## config.mk

```make
export PLATFORM = ihp-sg13g2
export DESIGN_NAME = circle_run_ctrl_flat
export DESIGN_NICKNAME = d
export VERILOG_FILES = /design/src/rtl/circle_run_ctrl_pkg.sv /design/src/rtl/circle_run_ctrl_if.sv /design/src/rtl/circle_run_ctrl_ptn_wrap_det.sv /design/src/rtl/circle_run_ctrl.sv /design/src/flat_wrapper.sv
export SDC_FILE = /design/constraint.sdc
export NUM_CORES = 1
export LEC_CHECK = 0
export BUFFER_PORTS_ARGS = -buffer_cell sg13g2_buf_2
export CAP_MARGIN = 10
export CORE_AREA = 25 25 88 91
export DETAILED_ROUTE_END_ITERATION = 10
export DIE_AREA = 0 0 113 116
export PLACE_DENSITY = 0.49
export SLEW_MARGIN = 10
export SYNTH_ARGS = -nofsm -noshare
export SYNTH_HDL_FRONTEND = slang
export SYNTH_SLANG_ARGS = --single-unit
export TNS_END_PERCENT = 20
```

## constraint.sdc

```tcl
create_clock -name clk -period 2.65 [get_ports clk]
set_input_delay 0.1325 -clock clk [delete_from_list [all_inputs] [get_ports clk]]
set_output_delay 0.1325 -clock clk [all_outputs]
set_load 0.1 [all_outputs]
```

## src/rtl/circle_run_ctrl_pkg.sv

```systemverilog
// Shared types and constants for the circle run-counter controller.
// Build option: CIRCLE_RUN_DOWN_EN adds a latched count direction (down-count from RUN_MAX).
package circle_run_ctrl_pkg;

  typedef enum logic [1:0] {
    CR_IDLE = 2'd0,
    CR_RUN  = 2'd1,
    CR_STOP = 2'd2
  } cr_state_e;

  localparam logic CR_ONESHOT = 1'b0;
  localparam logic CR_LOOP    = 1'b1;

  // Start value of a run: zero when counting up, the terminal count when counting down.
  function automatic int unsigned cr_reload(input logic down, input int unsigned run_max);
    return down ? run_max : 0;
  endfunction

endpackage

```

## src/rtl/circle_run_ctrl_if.sv

```systemverilog
// Control/status bundle between the sequencer (master) and circle_run_ctrl (slave).
// Build option: CIRCLE_RUN_DOWN_EN adds the run_dir request signal.
interface circle_run_ctrl_if #(
  parameter int PTN_W = 4,
  parameter int RUN_W = 3
);
  logic             start;
  logic             clr;
  logic             mode;
  logic [PTN_W-1:0] ptn_cnt;
`ifdef CIRCLE_RUN_DOWN_EN
  logic             run_dir;
`endif
  logic [RUN_W-1:0] run_cnt;
  logic             run_stop;
  logic             run_busy;
  logic             run_done;
  logic             run_wrap;

`ifdef CIRCLE_RUN_DOWN_EN
  modport master (output start, clr, mode, ptn_cnt, run_dir,
                  input  run_cnt, run_stop, run_busy, run_done, run_wrap);
  modport slave  (input  start, clr, mode, ptn_cnt, run_dir,
                  output run_cnt, run_stop, run_busy, run_done, run_wrap);
`else
  modport master (output start, clr, mode, ptn_cnt,
                  input  run_cnt, run_stop, run_busy, run_done, run_wrap);
  modport slave  (input  start, clr, mode, ptn_cnt,
                  output run_cnt, run_stop, run_busy, run_done, run_wrap);
`endif
endinterface

```

## src/rtl/circle_run_ctrl_ptn_wrap_det.sv

```systemverilog
// Pass detector: one tick per arrival of the pattern counter at its last value,
// even if the counter stalls there.
module ptn_wrap_det #(
  parameter int PTN_W      = 4,
  parameter int CNT_LENGTH = 8
) (
  input  logic             clk,
  input  logic             rst,
  input  logic [PTN_W-1:0] ptn_cnt,
  output logic             tick
);
  localparam logic [PTN_W-1:0] LAST_VAL = PTN_W'(CNT_LENGTH - 1);

  logic hit;
  logic last_q;

  assign hit = (ptn_cnt == LAST_VAL);

  always_ff @(posedge clk or posedge rst) begin
    if (rst) begin
      last_q <= 1'b0;
    end else begin
      last_q <= hit;
    end
  end

  // A one-value period sits on the last value permanently, so every cycle is a pass.
  assign tick = hit && (!last_q || (CNT_LENGTH == 1));

endmodule

```

## src/rtl/circle_run_ctrl.sv

```systemverilog
// IDLE/RUN/STOP controller counting completed pattern passes, one-shot or loop mode.
// Build option: CIRCLE_RUN_DOWN_EN enables down-counting selected by run_dir at start.
module circle_run_ctrl
  import circle_run_ctrl_pkg::*;
#(
  parameter int PTN_W      = 4,
  parameter int CNT_LENGTH = 8,
  parameter int RUN_W      = 3,
  parameter int RUN_MAX    = 7
) (
  input logic              clk,
  input logic              rst,
  circle_run_ctrl_if.slave ctrl_if
);
  localparam logic [RUN_W-1:0] RUN_TOP = RUN_W'(RUN_MAX);

  cr_state_e        state_q, state_d;
  logic [RUN_W-1:0] run_cnt_q, run_cnt_d;
  logic             mode_q, mode_d;
  logic             dir_q, dir_d;
  logic             done_q, done_d;
  logic             wrap_q, wrap_d;
  logic             tick;
  logic             dir_in;
  logic             terminal;
  logic [RUN_W-1:0] reload_val;

`ifdef CIRCLE_RUN_DOWN_EN
  assign dir_in = ctrl_if.run_dir;
`else
  assign dir_in = 1'b0;
`endif

  ptn_wrap_det #(
    .PTN_W      (PTN_W),
    .CNT_LENGTH (CNT_LENGTH)
  ) u_det (
    .clk     (clk),
    .rst     (rst),
    .ptn_cnt (ctrl_if.ptn_cnt),
    .tick    (tick)
  );

  assign terminal   = dir_q ? (run_cnt_q == '0) : (run_cnt_q == RUN_TOP);
  assign reload_val = RUN_W'(cr_reload(dir_in, RUN_MAX));

  always_ff @(posedge clk or posedge rst) begin
    if (rst) begin
      state_q   <= CR_IDLE;
      run_cnt_q <= '0;
      mode_q    <= CR_ONESHOT;
      dir_q     <= 1'b0;
      done_q    <= 1'b0;
      wrap_q    <= 1'b0;
    end else begin
      state_q   <= state_d;
      run_cnt_q <= run_cnt_d;
      mode_q    <= mode_d;
      dir_q     <= dir_d;
      done_q    <= done_d;
      wrap_q    <= wrap_d;
    end
  end

  always_comb begin
    state_d   = state_q;
    run_cnt_d = run_cnt_q;
    mode_d    = mode_q;
    dir_d     = dir_q;
    done_d    = 1'b0;
    wrap_d    = 1'b0;
    if (ctrl_if.clr) begin
      state_d   = CR_IDLE;
      run_cnt_d = '0;
    end else begin
      unique case (state_q)
        CR_IDLE: begin
          run_cnt_d = '0;
          if (ctrl_if.start) begin
            state_d   = CR_RUN;
            run_cnt_d = reload_val;
            mode_d    = ctrl_if.mode;
            dir_d     = dir_in;
          end
        end
        CR_RUN: begin
          if (tick) begin
            if (!terminal) begin
              run_cnt_d = dir_q ? run_cnt_q - 1'b1 : run_cnt_q + 1'b1;
            end else if (mode_q == CR_LOOP) begin
              run_cnt_d = dir_q ? RUN_TOP : '0;
              wrap_d    = 1'b1;
            end else begin
              state_d = CR_STOP;
              done_d  = 1'b1;
            end
          end
        end
        CR_STOP: begin
          if (ctrl_if.start) begin
            state_d   = CR_RUN;
            run_cnt_d = reload_val;
            mode_d    = ctrl_if.mode;
            dir_d     = dir_in;
          end
        end
        default: begin
          state_d   = CR_IDLE;
          run_cnt_d = '0;
        end
      endcase
    end
  end

  always_comb begin
    ctrl_if.run_cnt  = run_cnt_q;
    ctrl_if.run_busy = (state_q == CR_RUN);
    ctrl_if.run_stop = (state_q == CR_STOP);
    ctrl_if.run_done = done_q;
    ctrl_if.run_wrap = wrap_q;
  end

endmodule
```

## src/flat_wrapper.sv

```systemverilog
// flat-port wrapper written by rule: the top's interface ports become plain ports
module circle_run_ctrl_flat import circle_run_ctrl_pkg::*;
#(
  parameter int PTN_W      = 4,
  parameter int CNT_LENGTH = 8,
  parameter int RUN_W      = 3,
  parameter int RUN_MAX    = 7
)
  (clk, rst, ctrl_if_start, ctrl_if_clr, ctrl_if_mode, ctrl_if_ptn_cnt, ctrl_if_run_cnt, ctrl_if_run_stop, ctrl_if_run_busy, ctrl_if_run_done, ctrl_if_run_wrap);
  circle_run_ctrl_if #(.PTN_W(PTN_W), .RUN_W(RUN_W)) ctrl_if_i ();
  input logic clk;
  input logic rst;
  input wire logic [$bits(ctrl_if_i.start)-1:0] ctrl_if_start;
  input wire logic [$bits(ctrl_if_i.clr)-1:0] ctrl_if_clr;
  input wire logic [$bits(ctrl_if_i.mode)-1:0] ctrl_if_mode;
  input wire logic [$bits(ctrl_if_i.ptn_cnt)-1:0] ctrl_if_ptn_cnt;
  output wire logic [$bits(ctrl_if_i.run_cnt)-1:0] ctrl_if_run_cnt;
  output wire logic [$bits(ctrl_if_i.run_stop)-1:0] ctrl_if_run_stop;
  output wire logic [$bits(ctrl_if_i.run_busy)-1:0] ctrl_if_run_busy;
  output wire logic [$bits(ctrl_if_i.run_done)-1:0] ctrl_if_run_done;
  output wire logic [$bits(ctrl_if_i.run_wrap)-1:0] ctrl_if_run_wrap;
  assign ctrl_if_i.start = ctrl_if_start;
  assign ctrl_if_i.clr = ctrl_if_clr;
  assign ctrl_if_i.mode = ctrl_if_mode;
  assign ctrl_if_i.ptn_cnt = ctrl_if_ptn_cnt;
  assign ctrl_if_run_cnt = ctrl_if_i.run_cnt;
  assign ctrl_if_run_stop = ctrl_if_i.run_stop;
  assign ctrl_if_run_busy = ctrl_if_i.run_busy;
  assign ctrl_if_run_done = ctrl_if_i.run_done;
  assign ctrl_if_run_wrap = ctrl_if_i.run_wrap;
  circle_run_ctrl #(.PTN_W(PTN_W), .CNT_LENGTH(CNT_LENGTH), .RUN_W(RUN_W), .RUN_MAX(RUN_MAX)) u_core (.clk(clk), .rst(rst), .ctrl_if(ctrl_if_i));
endmodule
```

# Word level (Yosys, flattened, before mapping)
# Index checks and enable logic that the tools add are counted.
[totals] regBits=9 input_bits=9 output_inout_bits=7 word_cells=47
[classes] add_sub_neg=1 n_eq_ne=10 muxes=22 bitwise_logic=1 reduce_logical=7
[op_table] cell="3-bit 2-to-1 mux" n=5
[op_table] cell="1-bit 2-to-1 mux" n=10
[op_table] cell="2-bit 2-to-1 mux" n=5
[op_table] cell="3-bit by 2-bit inequality test with 1-bit output, second input constant" n=2
[op_table] cell="3-bit inequality test, second input constant" n=2
[op_table] cell="3-bit case mux with 2 select lines" n=1
[op_table] cell="3-bit AND reduction" n=2
[op_table] cell="4-bit by 3-bit == test with 1-bit output, second input constant" n=1
[op_table] cell="4-bit by 3-bit inequality test with 1-bit output, second input constant" n=1
[op_table] cell="2-bit case mux with 2 select lines" n=1
[op_table] cell="4-bit AND reduction" n=1
[op_table] cell="3-bit by 1-bit adder with 3-bit output, second input constant" n=1
[op_table] cell="3-bit == test, second input constant" n=1
[op_table] cell="3-bit by 1-bit inequality test with 1-bit output, second input constant" n=1
[op_table] cell="2-bit by 1-bit == test with 1-bit output, second input constant" n=1
[op_table] cell="2-bit == test, second input constant" n=1
[op_table] cell="2-bit logical NOT" n=1
[op_table] cell="2-bit OR reduction" n=1
[op_table] cell="1-bit logical AND" n=1
[op_table] cell="1-bit logical NOT" n=1
[op_table] cell="1-bit NOT" n=1

# Longest topological paths before layout
# Gate-level depths: netlist (run 1).
[logic_depth] depth_word=5 mapped_depth=4 depth_no_buf=4

# Cells and area by module
# From an unflattened synthesis (run 1), not the netlist that was laid out.
[unflattened] cells_unflattened=48 hier_area_um2=809.1
[modules_own_cells] mod="circle_run_ctrl" n_inst=1 cells_per_inst=42 area_each_um2=702.1 seq_area_each_um2=391.9
[modules_own_cells] mod="ptn_wrap_det" n_inst=1 cells_per_inst=6 area_each_um2=107.0 seq_area_each_um2=49.0

# Least setup slack after synthesis (run 1)
# Ideal clock, no wire load.
[synth_path] path_type="register -> register" start="register u_core.state_q[1]" end="register u_core.run_cnt_q[1] (netlist: u_core.ctrl_if.run_cnt[1])" setup_time_ns=0.139 arrival_time_ns=1.301 t_required_ns=2.511 slack_ns=1.210 path_stages_with_launch=5 path_buffers=0 synth_period_minus_slack_ns=1.440 cell_sequence="dfrbpq_1 -> nor2b_1 -> nand2_1 -> and2_1 -> a221oi_1"
[synth_via] elab_chain_len=3 elab_cells_between_ends=8 cone_classes="eq/ne (5); mux (2); reduce/logical (1)"
[synth_lines] item="start: declaration" line_no="circle_run_ctrl.sv:17" source="cr_state_e state_q, state_d;"
[synth_lines] item="start signal: assignment" line_no="circle_run_ctrl.sv:56" source="state_q <= state_d;"
[synth_lines] item="2-bit == test *"
[synth_lines] item="net ctrl_if_run_stop" line_no="flat_wrapper.sv:18" source="output wire logic [$bits(ctrl_if_i.run_stop)-1:0] ctrl_if_run_stop;"
[synth_lines] item="3-bit inequality test (no source line) or 3-bit case mux with 2 select lines (tied branches)"
[synth_lines] item="3-bit AND reduction (no source line) or 3-bit 2-to-1 mux (tied branches)"
[synth_lines] item="end signal: assignment" line_no="circle_run_ctrl.sv:57" source="run_cnt_q <= run_cnt_d;"
[synth_lines] item="end: declaration" line_no="circle_run_ctrl.sv:18" source="logic [RUN_W-1:0] run_cnt_q, run_cnt_d;"
# Mark *: on every way through the listed nets, which the timed path passes. The rest lies on a longest branch.
# A chain may end at the register's enable or synchronous reset.

# Final worst setup path (run 1)
[layout_path] start="register u_core.state_q[0]" end="register u_core.run_cnt_q[2] (netlist: u_core.ctrl_if.run_cnt[2])"
[layout_via] elab_chain_len=3 elab_cells_between_ends=8 cone_classes="eq/ne (5); mux (2); reduce/logical (1)"
[layout_lines] item="2-bit by 1-bit == test with 1-bit output or 2-bit == test (tied branches)" line_no="circle_run_ctrl.sv:76" source="unique case (state_q)"
[layout_lines] item="4-bit by 3-bit inequality test with 1-bit output (no source line) (tied with other cells)"
[layout_lines] item="3-bit AND reduction (no source line) or 3-bit 2-to-1 mux (tied branches)"
# Several ways; a longest one is shown, not always the timed one.

==> results.txt, run 1 <==
----------------------------------------------------
[Logic synthesis]
  Synthesis-stage register bit count ... 9
  Average cell area after synthesis ... 17.3 sq um
  Syn Nets ... 56
  Post-synthesis cell count ... 47
  Post-synthesis cell type count ... 21
  Syn Std Cell Area ... 813 sq um
  Total number of yosys warnings ... 1
  Share of the yosys chip area belonging to registers ... 54.2%

[Die]
  Floorplan Core Area ... 4010 sq um
  Die height ... 116 microns
  Effective utilization at floorplan ... 20.3%
  Count of boundary I/O pins ... 16
  Horizontal die dimension ... 113 microns
  Row cnt ... 17
  Die area ... 13100 sq um
  Number of tapcells ... 0

[Timing]
  Sum of negative setup slack ... 0 ns
  Max_slew headroom ... 89.8%
  Final Hold Vio Count ... 0
  # setup viols final ... 0
  Max Clk Rate ... 1030 MHz
  Number of slew-limit violations in the final report ... 0
  RSZ-0062 raised after global routing ... false
  Slew @ Worst Pin ... 0.256 ns
  Min cycle time layout ... 0.974 ns
  Final cycle utilization of the critical path ... 36.7%
  Final WS setup ... 1.68 ns
  Max-fanout violation count ... 0
  Post-Route Skew ... 0.00735 ns

[Worst setup path]
  Largest fanout on the critical path ... 6
  CP startpoint kind ... register
  Startpoint of the most critical register-to-register path ... u_core.state_q[0]
  Worst path bufs/invs ... 0
  Worst-case register-to-register setup slack ... 1.68 ns
  Cell breakdown of the critical path ... nor2b_2 > nor2b_2 > nand4_1 > a221oi_1
  Arrival time of the worst setup path ... 0.99 ns
  Critical path's most frequent cell ... nor2b_2
  Startpoint-to-endpoint class of the critical path ... reg -> reg
  Category of cells accounting for the largest share of critical-path delay ... simple AND/OR/NAND/NOR gates
  Master of the slowest instance on the critical path ... dfrbpq_1
  Required time of the critical path ... 2.67 ns
  CP peak stage delay ... 0.20 ns
  Critical Path Sink Type ... register
  R2R Path End ... u_core.ctrl_if.run_cnt[2]
  Logic depth of the worst setup path including buffers ... 4
  Cell count of the worst reg-to-reg path ... 4

[GRT]
  Overall routing resource usage ... 1.90%
  Total gr overflow ... 0
  Pin count of the biggest net entering global routing ... 8
  Vias in the first global route ... 416
  Wire length of the first global-routing pass ... 2470 microns
  Initial antenna violation count ... 0

[Pwr]
  Worst-case vdd ir drop ... 1.21 mV
  Sequential share of power ... 71.4%
  Fraction of power consumed by combinational cells ... 8.3%
  Leakage power ... 189 nW
  Cell-internal power ... 0.000221 W
  NetSw ... 0.0000446 W
  Power density relative to cell area ... 268 nW/um^2
  Part of the power in the clock network ... 20.4%
  Switching power share of the total ... 16.8%

[Routing]
  Count of TritonRoute iterations in the first routing pass ... 4
  Mean number of vias per cell ... 5.67
  Remaining number of nets flagged by the antenna check after routing ... 0
  Routed Wire Length ... 1590 microns
  Average routed wire per standard cell ... 23.7 microns
  Total via count in the routed design ... 380
  Detailed Route Iter0 Violations ... 26
  Count of unresolved DRC violations after routing ... 0

[Clocking]
  Clk sinks ... 9
  Clock latency on the worst-skew pair ... 0.16 ns
  Max clock buf depth ... 2
  Clock Tree Root ... buf_2
  Post-CTS setup buffers ... 0
  H-tree Lvls ... 1
  TritonCTS clock tree ... built
  Quantity of gates resized following cts ... 0
  Cts bufs inserted ... 3
  Reg clk slew, reported paths ... 0.06 ns
  Hold_buf cts ... 0

[Worst hold path]
  Launch point of the worst hold path ... ctrl_if_clr
  Hold Crit Endpoint ... u_core.state_q[0]
  Tightest Hold Check Type ... in -> reg
  Worst Hold Path Cells ... 2

[Cells and area]
  N_diodes ... 0
  Post-layout utilization of the core ... 24.7%
  Filler instances ... 296
  Count of nets after finishing ... 77
  Fraction of layout instances using a drive strength above 1 ... 34.3%
  Number of cells in the finished layout apart from fillers ... 67
  Area Overhead vs Synth ... 21.7%

[Flow run]
  Maxcap violations ... 0

[Place]
  Placed Cells incl. Taps ... 63
  Placer congestion estimate ... 0.503
  IO Port Bufs ... 15
  Post-Place Worst Slack ... 1.66 ns

[Run status]
  Outcome ... completed

----------------------------------------------------
==> through the flow <==
step	instance area, sq um	hold WS (ns)	power (W)
final	989	0.107	0.000265
after global routing	989	0.110	0.000275
after detailed placement	956	0.284	0.000215
after floorplan	813	0.185	0.000207
after CTS	989	0.105	0.000268
after global placement	956	0.287	0.000215
==> synthesized netlist by cell type <==
master    n  share of area (%)
nand3_1   1                1.1
and3_1    2                3.1
nor2b_2   2                3.1
mux2_1    1                2.2
o21ai_1   2                2.2
a21oi_1   2                2.2
inv_1     5                3.3
nand2b_1  1                1.1
or3_1     1                1.6
nor2_1    6                5.4
nand2b_2  1                1.8
nor3_1    1                1.1
a221oi_1  2                3.6
nand2_2   1                1.3
nand2_1   3                2.7
dfrbpq_1  9                 54
and4_1    1                1.8
and2_1    2                2.2
nand4_1   2                2.7
nor3_2    1                2.0
nor2b_1   1                1.1
==> area by class of cell <==
cell class / count / area (sq um) / share of cell area, %
Clock inverter: 1 / 5.44 / 0.550
Clock buffer: 3 / 27.2 / 2.75
Sequential cell: 9 / 441 / 44.6
Inverter: 5 / 27.2 / 2.75
Timing Repair Buffer: 16 / 143 / 14.5
Multi-Input combinational cell: 33 / 345 / 34.9
==> placed cells by master, fill, tap and decap left out, types with 2 or more instances in the layout <==
cell type	synthesis	layout
nor2_1	6	6
buf_2	0	18
nor2b_2	2	2
nand2_1	3	3
dfrbpq_1	9	9
nand4_1	2	2
and2_1	2	2
and3_1	2	2
a21oi_1	2	2
inv_1	5	6
o21ai_1	2	2
a221oi_1	2	2
==> power by group through the flow <==
stage	combinational [W]	sequential (W)	clock, W
2_1_floorplan	0.0000144	0.000192	0
3_3_place_gp	0.0000220	0.000193	0
3_5_place_dp	0.0000222	0.000192	0
4_1_cts	0.0000223	0.000189	0.0000561
5_1_grt	0.0000240	0.000189	0.0000613
6_report	0.0000220	0.000189	0.0000540
==> cell families (layout without fill, tap and decap cells) <==
logic type | count (synthesis) | after routing | synth area share, %
AND/OR/NAND/NOR | 26 | 26 | 32.1
flip-flops | 9 | 9 | 54.2
AO/OA/AOI/OAI | 6 | 6 | 8.04
buffers and inverters | 5 | 25 | 3.35
multiplexers | 1 | 1 | 2.23
==> sequential cells by signal (all words and copies together) (netlist names) <==
signal and count:
u_core.ctrl_if.run_cnt 3, u_core.ctrl_if.run_done 1, u_core.ctrl_if.run_wrap 1, u_core.mode_q 1
u_core.state_q 2, u_core.u_det.last_q 1
==> per-layer routing <==
metal   wire [microns]  part of all wire, %  vias to the layer above  track usage [%]
Metal1               -                    -                      208                -
Metal2             760                   48                      160             4.32
Metal5               0                    0                        -                0
Metal4              53                  3.3                        0                0
Metal3             773                   49                       12             3.36
==> worst max-delay path by stage <==
stage,slack [ns],startpoint,to
6_report,1.68,u_core.state_q[0],u_core.ctrl_if.run_cnt[2]
5_1_grt,1.59,u_core.ctrl_if.run_cnt[0],u_core.ctrl_if.run_cnt[1]
4_1_cts,1.68,u_core.state_q[0],u_core.ctrl_if.run_cnt[2]
3_5_place_dp,1.66,ctrl_if_ptn_cnt[3],u_core.ctrl_if.run_cnt[2]
3_3_place_gp,1.68,ctrl_if_ptn_cnt[3],u_core.ctrl_if.run_cnt[2]
2_1_floorplan,1.21,u_core.state_q[1],u_core.ctrl_if.run_cnt[1]
(Power assumes the default switching activity.)
==> inputs of run 2 (changes only) <==
- clock period: 2.65 -> 1 ns (I/O delays scaled with it)
==> results.txt, run 2 (same netlist as run 1, synthesis figures left out) <==
----------------------------------------------------
[Flow run]
  Maxcap violations ... 0 (unchanged)

[Die]
  Count of boundary I/O pins ... 16 (unchanged)
  Floorplan Core Area ... 4010 sq um (unchanged)
  Row cnt ... 17 (unchanged)
  Horizontal die dimension ... 113 microns (unchanged)
  Die height ... 116 microns (unchanged)
  Die area ... 13100 sq um (unchanged)
  Effective utilization at floorplan ... 20.3% (unchanged)
  Number of tapcells ... 0 (unchanged)

[Pwr]
  Worst-case vdd ir drop ... 2.10 mV (+73%)
  Fraction of power consumed by combinational cells ... 8.8% (+0.5 points)
  Sequential share of power ... 71.4% (about the same)
  Switching power share of the total ... 16.7% (-0.083 points)
  NetSw ... 0.000118 W (+160%)
  Leakage power ... 188 nW (-0.42%)
  Cell-internal power ... 0.000588 W (+170%)
  Power density relative to cell area ... 684 nW/um^2 (+150%)
  Part of the power in the clock network ... 19.8% (-0.6 points)

[Cells and area]
  Area Overhead vs Synth ... 27.0%
  Cell area after layout ... 1030 sq um (+4.4%)
  Number of flip-flops under the largest register name ... 3 (unchanged)
  N_diodes ... 0 (unchanged)
  Count of nets after finishing ... 82 (+6.5%)
  Most common cell after layout, fill and taps aside ... buf_2
  Leading cell types in the layout, fill and taps excluded ... buf_2 (19), dfrbpq_1 (8), nor2_1 (6), inv_1 (6), buf_1 (5)
  Fraction of layout instances using a drive strength above 1 ... 36.1% (+1.8 points)

[GRT]
  Overall routing resource usage ... 2.00% (+0.094 points)
  Vias in the first global route ... 410 (-1.4%)
  Wire length of the first global-routing pass ... 2590 microns (+5.0%)
  Total gr overflow ... 0 (unchanged)
  Initial antenna violation count ... 0 (unchanged)
  Pin count of the biggest net entering global routing ... 8 (unchanged)

[Routing]
  Average routed wire per standard cell ... 24.9 microns (+5.1%)
  Routed Metal2 length ... 954 microns (+26%)
  Count of TritonRoute iterations in the first routing pass ... 4 (unchanged)
  Mean number of vias per cell ... 5.67 (about the same)
  Count of unresolved DRC violations after routing ... 0 (unchanged)
  DR WL Metal4 ... 36 microns (-32%)
  Detailed Route Iter0 Violations ... 20 (-23%)
  Total via count in the routed design ... 408 (+7.4%)
  Remaining number of nets flagged by the antenna check after routing ... 0 (unchanged)
  Wire length on Metal3 ... 803 microns (+3.9%)
  Routed Wire Length ... 1790 microns (+13%)

[Clocking]
  Hold_buf cts ... 0 (unchanged)
  TritonCTS clock tree ... built
  Clk sinks ... 9 (unchanged)
  Clock latency on the worst-skew pair ... 0.16 ns (about the same)
  Clock Tree Root ... buf_2
  Cts bufs inserted ... 3 (unchanged)
  Max clock buf depth ... 2 (unchanged)
  Reg clk slew, reported paths ... 0.06 ns (about the same)
  H-tree Lvls ... 1 (unchanged)

[Place]
  IO Port Bufs ... 15 (unchanged)
  Placer congestion estimate ... 0.504 (about the same)
  Final HPWL from detailed placement ... 1380 microns
  Placed Area ... 974 sq um (+1.9%)

[Worst setup path]
  CP peak stage delay ... 0.21 ns (about the same)
  Critical path's most frequent cell ... nor2b_2
  Master of the slowest instance on the critical path ... dfrbpq_2
  Arrival time of the worst setup path ... 1.00 ns (about the same)
  Cell breakdown of the critical path ... nor2b_2 > nor2b_2 > nand4_1 > a221oi_1
  R2R Path End ... u_core.ctrl_if.run_cnt[2]
  CP startpoint kind ... register
  Startpoint of the most critical register-to-register path ... u_core.state_q[0]
  Category of cells accounting for the largest share of critical-path delay ... simple AND/OR/NAND/NOR gates
  Largest fanout on the critical path ... 5 (-1)
  Worst path bufs/invs ... 0 (unchanged)
  Worst-case register-to-register setup slack ... 0.02 ns (-1.65 ns)
  Cell count of the worst reg-to-reg path ... 4 (unchanged)
  Startpoint-to-endpoint class of the critical path ... reg -> reg
  Required time of the critical path ... 1.02 ns (-1.65 ns)
  Critical Path Sink Type ... register

[Timing]
  Slew @ Worst Pin ... 0.217 ns (-0.0386 ns)
  Max Clk Rate ... 1020 MHz (-0.42%)
  Max_slew headroom ... 91.3% (+1.5 points)
  Number of slew-limit violations in the final report ... 0 (unchanged)
  Max-fanout violation count ... 0 (unchanged)
  Min cycle time layout ... 0.978 ns (+0.00411 ns)
  Sum of negative setup slack ... 0 ns (unchanged)
  Post-Route Skew ... 0.00625 ns (-0.00110 ns)
  Final cycle utilization of the critical path ... 97.8% (+61 points)
  Final Hold Vio Count ... 0 (unchanged)
  # setup viols final ... 0 (unchanged)

[Worst hold path]
  Worst Hold Path Cells ... 2 (unchanged)
  Tightest Hold Check Type ... in -> reg
  Hold Crit Endpoint ... u_core.state_q[0]
  Launch point of the worst hold path ... ctrl_if_clr

[Run status]
  Outcome ... completed

----------------------------------------------------
-- run 2: cell count changes in the layout (fill, tap and decap cells not counted), sizes merged --
| cell | delta |
|---|---|
| buf | +5 |
-- run 2: worst max path at each step --
stage                                  from                   endpoint  cells after the start
after detailed placement  u_core.state_q[0]  u_core.ctrl_if.run_cnt[2]                      4
after floorplan           u_core.state_q[0]  u_core.ctrl_if.run_cnt[2]                      4
after global routing      u_core.state_q[0]  u_core.ctrl_if.run_cnt[2]                      4
after CTS                 u_core.state_q[0]  u_core.ctrl_if.run_cnt[2]                      4
final                     u_core.state_q[0]  u_core.ctrl_if.run_cnt[2]                      4
after global placement    u_core.state_q[0]  u_core.ctrl_if.run_cnt[2]                      4
-- run 2: worst register-to-register path, stage by stage, from the launching register on --
cell      delay [ns]
dfrbpq_2        0.21
nor2b_2         0.13
nor2b_2         0.16
nand4_1         0.18
a221oi_1        0.16
-- run 2: cell type report --
type | instances | area (sq um)
Clock buffer | 3 | 27.2
Sequential cell | 9 | 443
Multi-Input combinational cell | 33 | 348
Inverter | 5 | 27.2
Fill cell | 287 | 2980
Clock inverter | 1 | 5.44
Timing Repair Buffer | 21 | 181
-- run 2: layer usage --
layer | vias up | track usage (%) | share of wire [%]
Metal3 | 4 | 3.50 | 45
Metal2 | 185 | 4.57 | 53
Metal1 | 219 | - | -
Metal4 | 0 | 0 | 2.0
Metal5 | - | 0 | 0
-- run 2: stage by stage --
| stage | util [%] | setup WS (ns) | hold slack (ns) | power, W | std cells |
|---|---|---|---|---|---|
| after floorplan | - | -0.266 | 0.103 | 0.000548 | 47 |
| after detailed placement | 24.3 | 0.0363 | 0.198 | 0.000570 | 65 |
| after global routing | 25.7 | -0.0385 | 0.0176 | 0.000737 | 72 |
| after global placement | 24.3 | 0.0953 | 0.203 | 0.000569 | 65 |
| final | 25.7 | 0.0221 | 0.0325 | 0.000706 | 72 |
| after CTS | 25.1 | 0.00900 | 0.0229 | 0.000708 | 69 |
-- run 2: timing repair --
item / 4_1_cts / 5_1_grt
setup endpoints to repair: 0 / 1
resized for setup: 0 / 2
setup buffers: 0 / 3
-- run 2: power by group through the flow --
stage / Clock, W / Combinational, W / Sequential (W)
after floorplan: 0 / 0.0000382 / 0.000509
after global placement: 0 / 0.0000583 / 0.000511
after detailed placement: 0 / 0.0000586 / 0.000511
after CTS: 0.000147 / 0.0000590 / 0.000503
after global routing: 0.000165 / 0.0000675 / 0.000504
final: 0.000140 / 0.0000622 / 0.000504
==> inputs of run 3 (changes only) <==
==> constraint.sdc (replaced) <==
create_clock -name clk -period 1 [get_ports clk]
set_input_delay 0.15 -clock clk [delete_from_list [all_inputs] [get_ports clk]]
set_output_delay 0.15 -clock clk [all_outputs]
set_load 0.1 [all_outputs]
==> results.txt, run 3 (same netlist as run 1, synthesis figures left out) <==
----------------------------------------------------
[Die]
  Number of tapcells ... 0 (unchanged)
  Horizontal die dimension ... 113 microns (unchanged)
  Die area ... 13100 sq um (unchanged)
  Row cnt ... 17 (unchanged)
  Floorplan Core Area ... 4010 sq um (unchanged)
  Die height ... 116 microns (unchanged)
  Effective utilization at floorplan ... 20.3% (unchanged)
  Count of boundary I/O pins ... 16 (unchanged)

[Worst setup path]
  Critical Path Sink Type ... register
  Worst-case register-to-register setup slack ... 0.06 ns (+0.04 ns)
  Cell count of the worst reg-to-reg path ... 7 (+3)
  Cell breakdown of the critical path ... nor2b_2 > nor2b_2 > buf_2 > buf_1 > buf_1 > a21oi_1 > nor3_1
  Master of the slowest instance on the critical path ... dfrbpq_2
  Startpoint of the most critical register-to-register path ... u_core.state_q[0]
  Arrival time of the worst setup path ... 0.97 ns (-0.03 ns)
  R2R Path End ... u_core.ctrl_if.run_cnt[0]
  Category of cells accounting for the largest share of critical-path delay ... simple AND/OR/NAND/NOR gates
  CP startpoint kind ... register
  Largest fanout on the critical path ... 3 (-2)
  Required time of the critical path ... 1.03 ns (about the same)
  Startpoint-to-endpoint class of the critical path ... reg -> reg
  Worst path bufs/invs ... 3 (+3)
  CP peak stage delay ... 0.21 ns (about the same)

[Run status]
  Outcome ... completed

[Cells and area]
  Most common cell after layout, fill and taps aside ... buf_2
  Cell area after layout ... 1050 sq um (+2.1%)
  Combined flip-flop and latch cell area ... 443 sq um (unchanged)
  Footprint of the multi-input gates ... 348 sq um (unchanged)
  Filler instances ... 286 (-0.35%)
  N_diodes ... 0 (unchanged)
  Number of flip-flops under the largest register name ... 3 (unchanged)
  Leading cell types in the layout, fill and taps excluded ... buf_2 (19), buf_1 (8), dfrbpq_1 (8)
  Fraction of layout instances using a drive strength above 1 ... 34.7% (-1.4 points)
  Area Overhead vs Synth ... 29.7%
  Count of nets after finishing ... 85 (+3.7%)

[Timing]
  Min cycle time layout ... 0.940 ns (-0.0379 ns)
  Slew @ Worst Pin ... 0.217 ns (-0.000758 ns)
  Max_slew headroom ... 91.4% (about the same)
  Final cycle utilization of the critical path ... 94.0% (-3.8 points)
  Post-Route Skew ... 0.00923 ns (+0.00298 ns)
  RSZ-0062 raised after global routing ... true
  Final WS setup ... 0.0600 ns (+0.0379 ns)
  Number of slew-limit violations in the final report ... 0 (unchanged)
  # setup viols final ... 0 (unchanged)
  Max Clk Rate ... 1060 MHz (+4.0%)
  Final Hold Vio Count ... 0 (unchanged)
  Max-fanout violation count ... 0 (unchanged)

[Clocking]
  TritonCTS clock tree ... built
  Cts bufs inserted ... 3 (unchanged)
  Clock latency on the worst-skew pair ... 0.16 ns (about the same)
  Hold_buf cts ... 0 (unchanged)
  Max clock buf depth ... 2 (unchanged)
  H-tree Lvls ... 1 (unchanged)
  Reg clk slew, reported paths ... 0.06 ns (about the same)
  Clock Tree Root ... buf_2
  Clk sinks ... 9 (unchanged)

[Pwr]
  Cell-internal power ... 0.000590 W (+0.25%)
  Power density relative to cell area ... 672 nW/um^2 (-1.8%)
  Sequential share of power ... 71.2% (-0.2 points)
  Switching power share of the total ... 16.7% (about the same)
  Part of the power in the clock network ... 19.8% (about the same)
  Fraction of power consumed by combinational cells ... 9.0% (+0.2 points)
  NetSw ... 0.000118 W (+0.23%)
  Worst-case vdd ir drop ... 2.89 mV (+38%)
  Leakage power ... 186 nW (-1.1%)

[Place]
  Final HPWL from detailed placement ... 1380 microns (about the same)
  IO Port Bufs ... 15 (unchanged)
  Placer congestion estimate ... 0.505 (+0.32%)
  Post-Place Worst Slack ... 0.0248 ns (-0.0115 ns)
  Placed Area ... 982 sq um (+0.74%)

[Worst hold path]
  Hold Crit Endpoint ... u_core.state_q[0]
  Launch point of the worst hold path ... ctrl_if_clr
  Tightest Hold Check Type ... in -> reg
  Worst Hold Path Cells ... 2 (unchanged)

[GRT]
  Wire length of the first global-routing pass ... 2710 microns (+4.7%)
  Overall routing resource usage ... 1.98% (-0.016 points)
  Initial antenna violation count ... 0 (unchanged)
  Pin count of the biggest net entering global routing ... 9 (+1)
  Vias in the first global route ... 429 (+4.6%)
  Total gr overflow ... 0 (unchanged)

[Routing]
  Average routed wire per standard cell ... 23.0 microns (-7.7%)
  Mean number of vias per cell ... 5.33 (-5.9%)
  Total via count in the routed design ... 400 (-2.0%)
  Count of unresolved DRC violations after routing ... 0 (unchanged)
  Detailed Route Iter0 Violations ... 23 (+15%)
  Count of TritonRoute iterations in the first routing pass ... 4 (unchanged)
  Routed Wire Length ... 1720 microns (-3.9%)
  Remaining number of nets flagged by the antenna check after routing ... 0 (unchanged)

[Flow run]
  Maxcap violations ... 0 (unchanged)

----------------------------------------------------
==> run 3: changes by cell type in the layout (fill, tap and decap cells not counted) <==
cell and delta:
buf_1 +3
==> run 3: what timing repair did <==
item / 4_1_cts / 5_1_grt
gates resized for setup: 0 / 2
endpoints found under the setup margin: 1 / 2
pin swaps: 0 / 1
setup buffers: 3 / 2
==> run 3: worst max path at each step <==
stage	start	endpoint	slack, ns	cells after the start
finish	u_core.state_q[0]	u_core.ctrl_if.run_cnt[0]	0.06	7
global route	u_core.state_q[0]	u_core.ctrl_if.run_cnt[1]	-0.02	5
CTS	u_core.state_q[0]	u_core.ctrl_if.run_cnt[2]	0.04	4
detailed placement	u_core.state_q[0]	u_core.ctrl_if.run_cnt[2]	0.02	4
global placement	u_core.state_q[0]	u_core.ctrl_if.run_cnt[2]	0.01	4
floorplan	u_core.state_q[0]	u_core.ctrl_if.run_cnt[2]	-0.27	4
==> run 3: layout make-up <==
cell class	count	share of cell area (%)
Sequential cell	9	42.0
Timing Repair Buffer	24	19.3
Clock inverter	1	0.516
Multi-Input combinational cell	33	33.0
Inverter	5	2.58
Clock buffer	3	2.58
==> run 3: per-stage QoR <==
step           cells  total power [W]  utilization, %  TNS (ns)  hold slack (ns)
3_3_place_gp      66         0.000569            24.5         0            0.296
4_1_cts           73         0.000713            25.8         0            0.116
2_1_floorplan     47         0.000548               -     -1.07            0.203
3_5_place_dp      66         0.000570            24.5         0            0.296
5_1_grt           75         0.000738            26.3   -0.0166            0.113
6_report          75         0.000708            26.3         0            0.122
==> run 3: power groups by stage <==
stage          registers, W   logic, W  clock network (W)
4_1_cts            0.000503  0.0000617           0.000149
3_5_place_dp       0.000511  0.0000590                  0
2_1_floorplan      0.000509  0.0000382                  0
6_report           0.000504  0.0000636           0.000140
3_3_place_gp       0.000511  0.0000584                  0
5_1_grt            0.000503  0.0000691           0.000166
==> run 3: routing by layer <==
| metal | global-route usage [%] | wire (microns) | vias to the layer above |
|---|---|---|---|
| Metal1 | - | - | 225 |
| Metal2 | 4.47 | 862 | 173 |
| Metal3 | 3.53 | 853 | 2 |
| Metal4 | 0 | 7 | 0 |
| Metal5 | 0 | 0 | - |
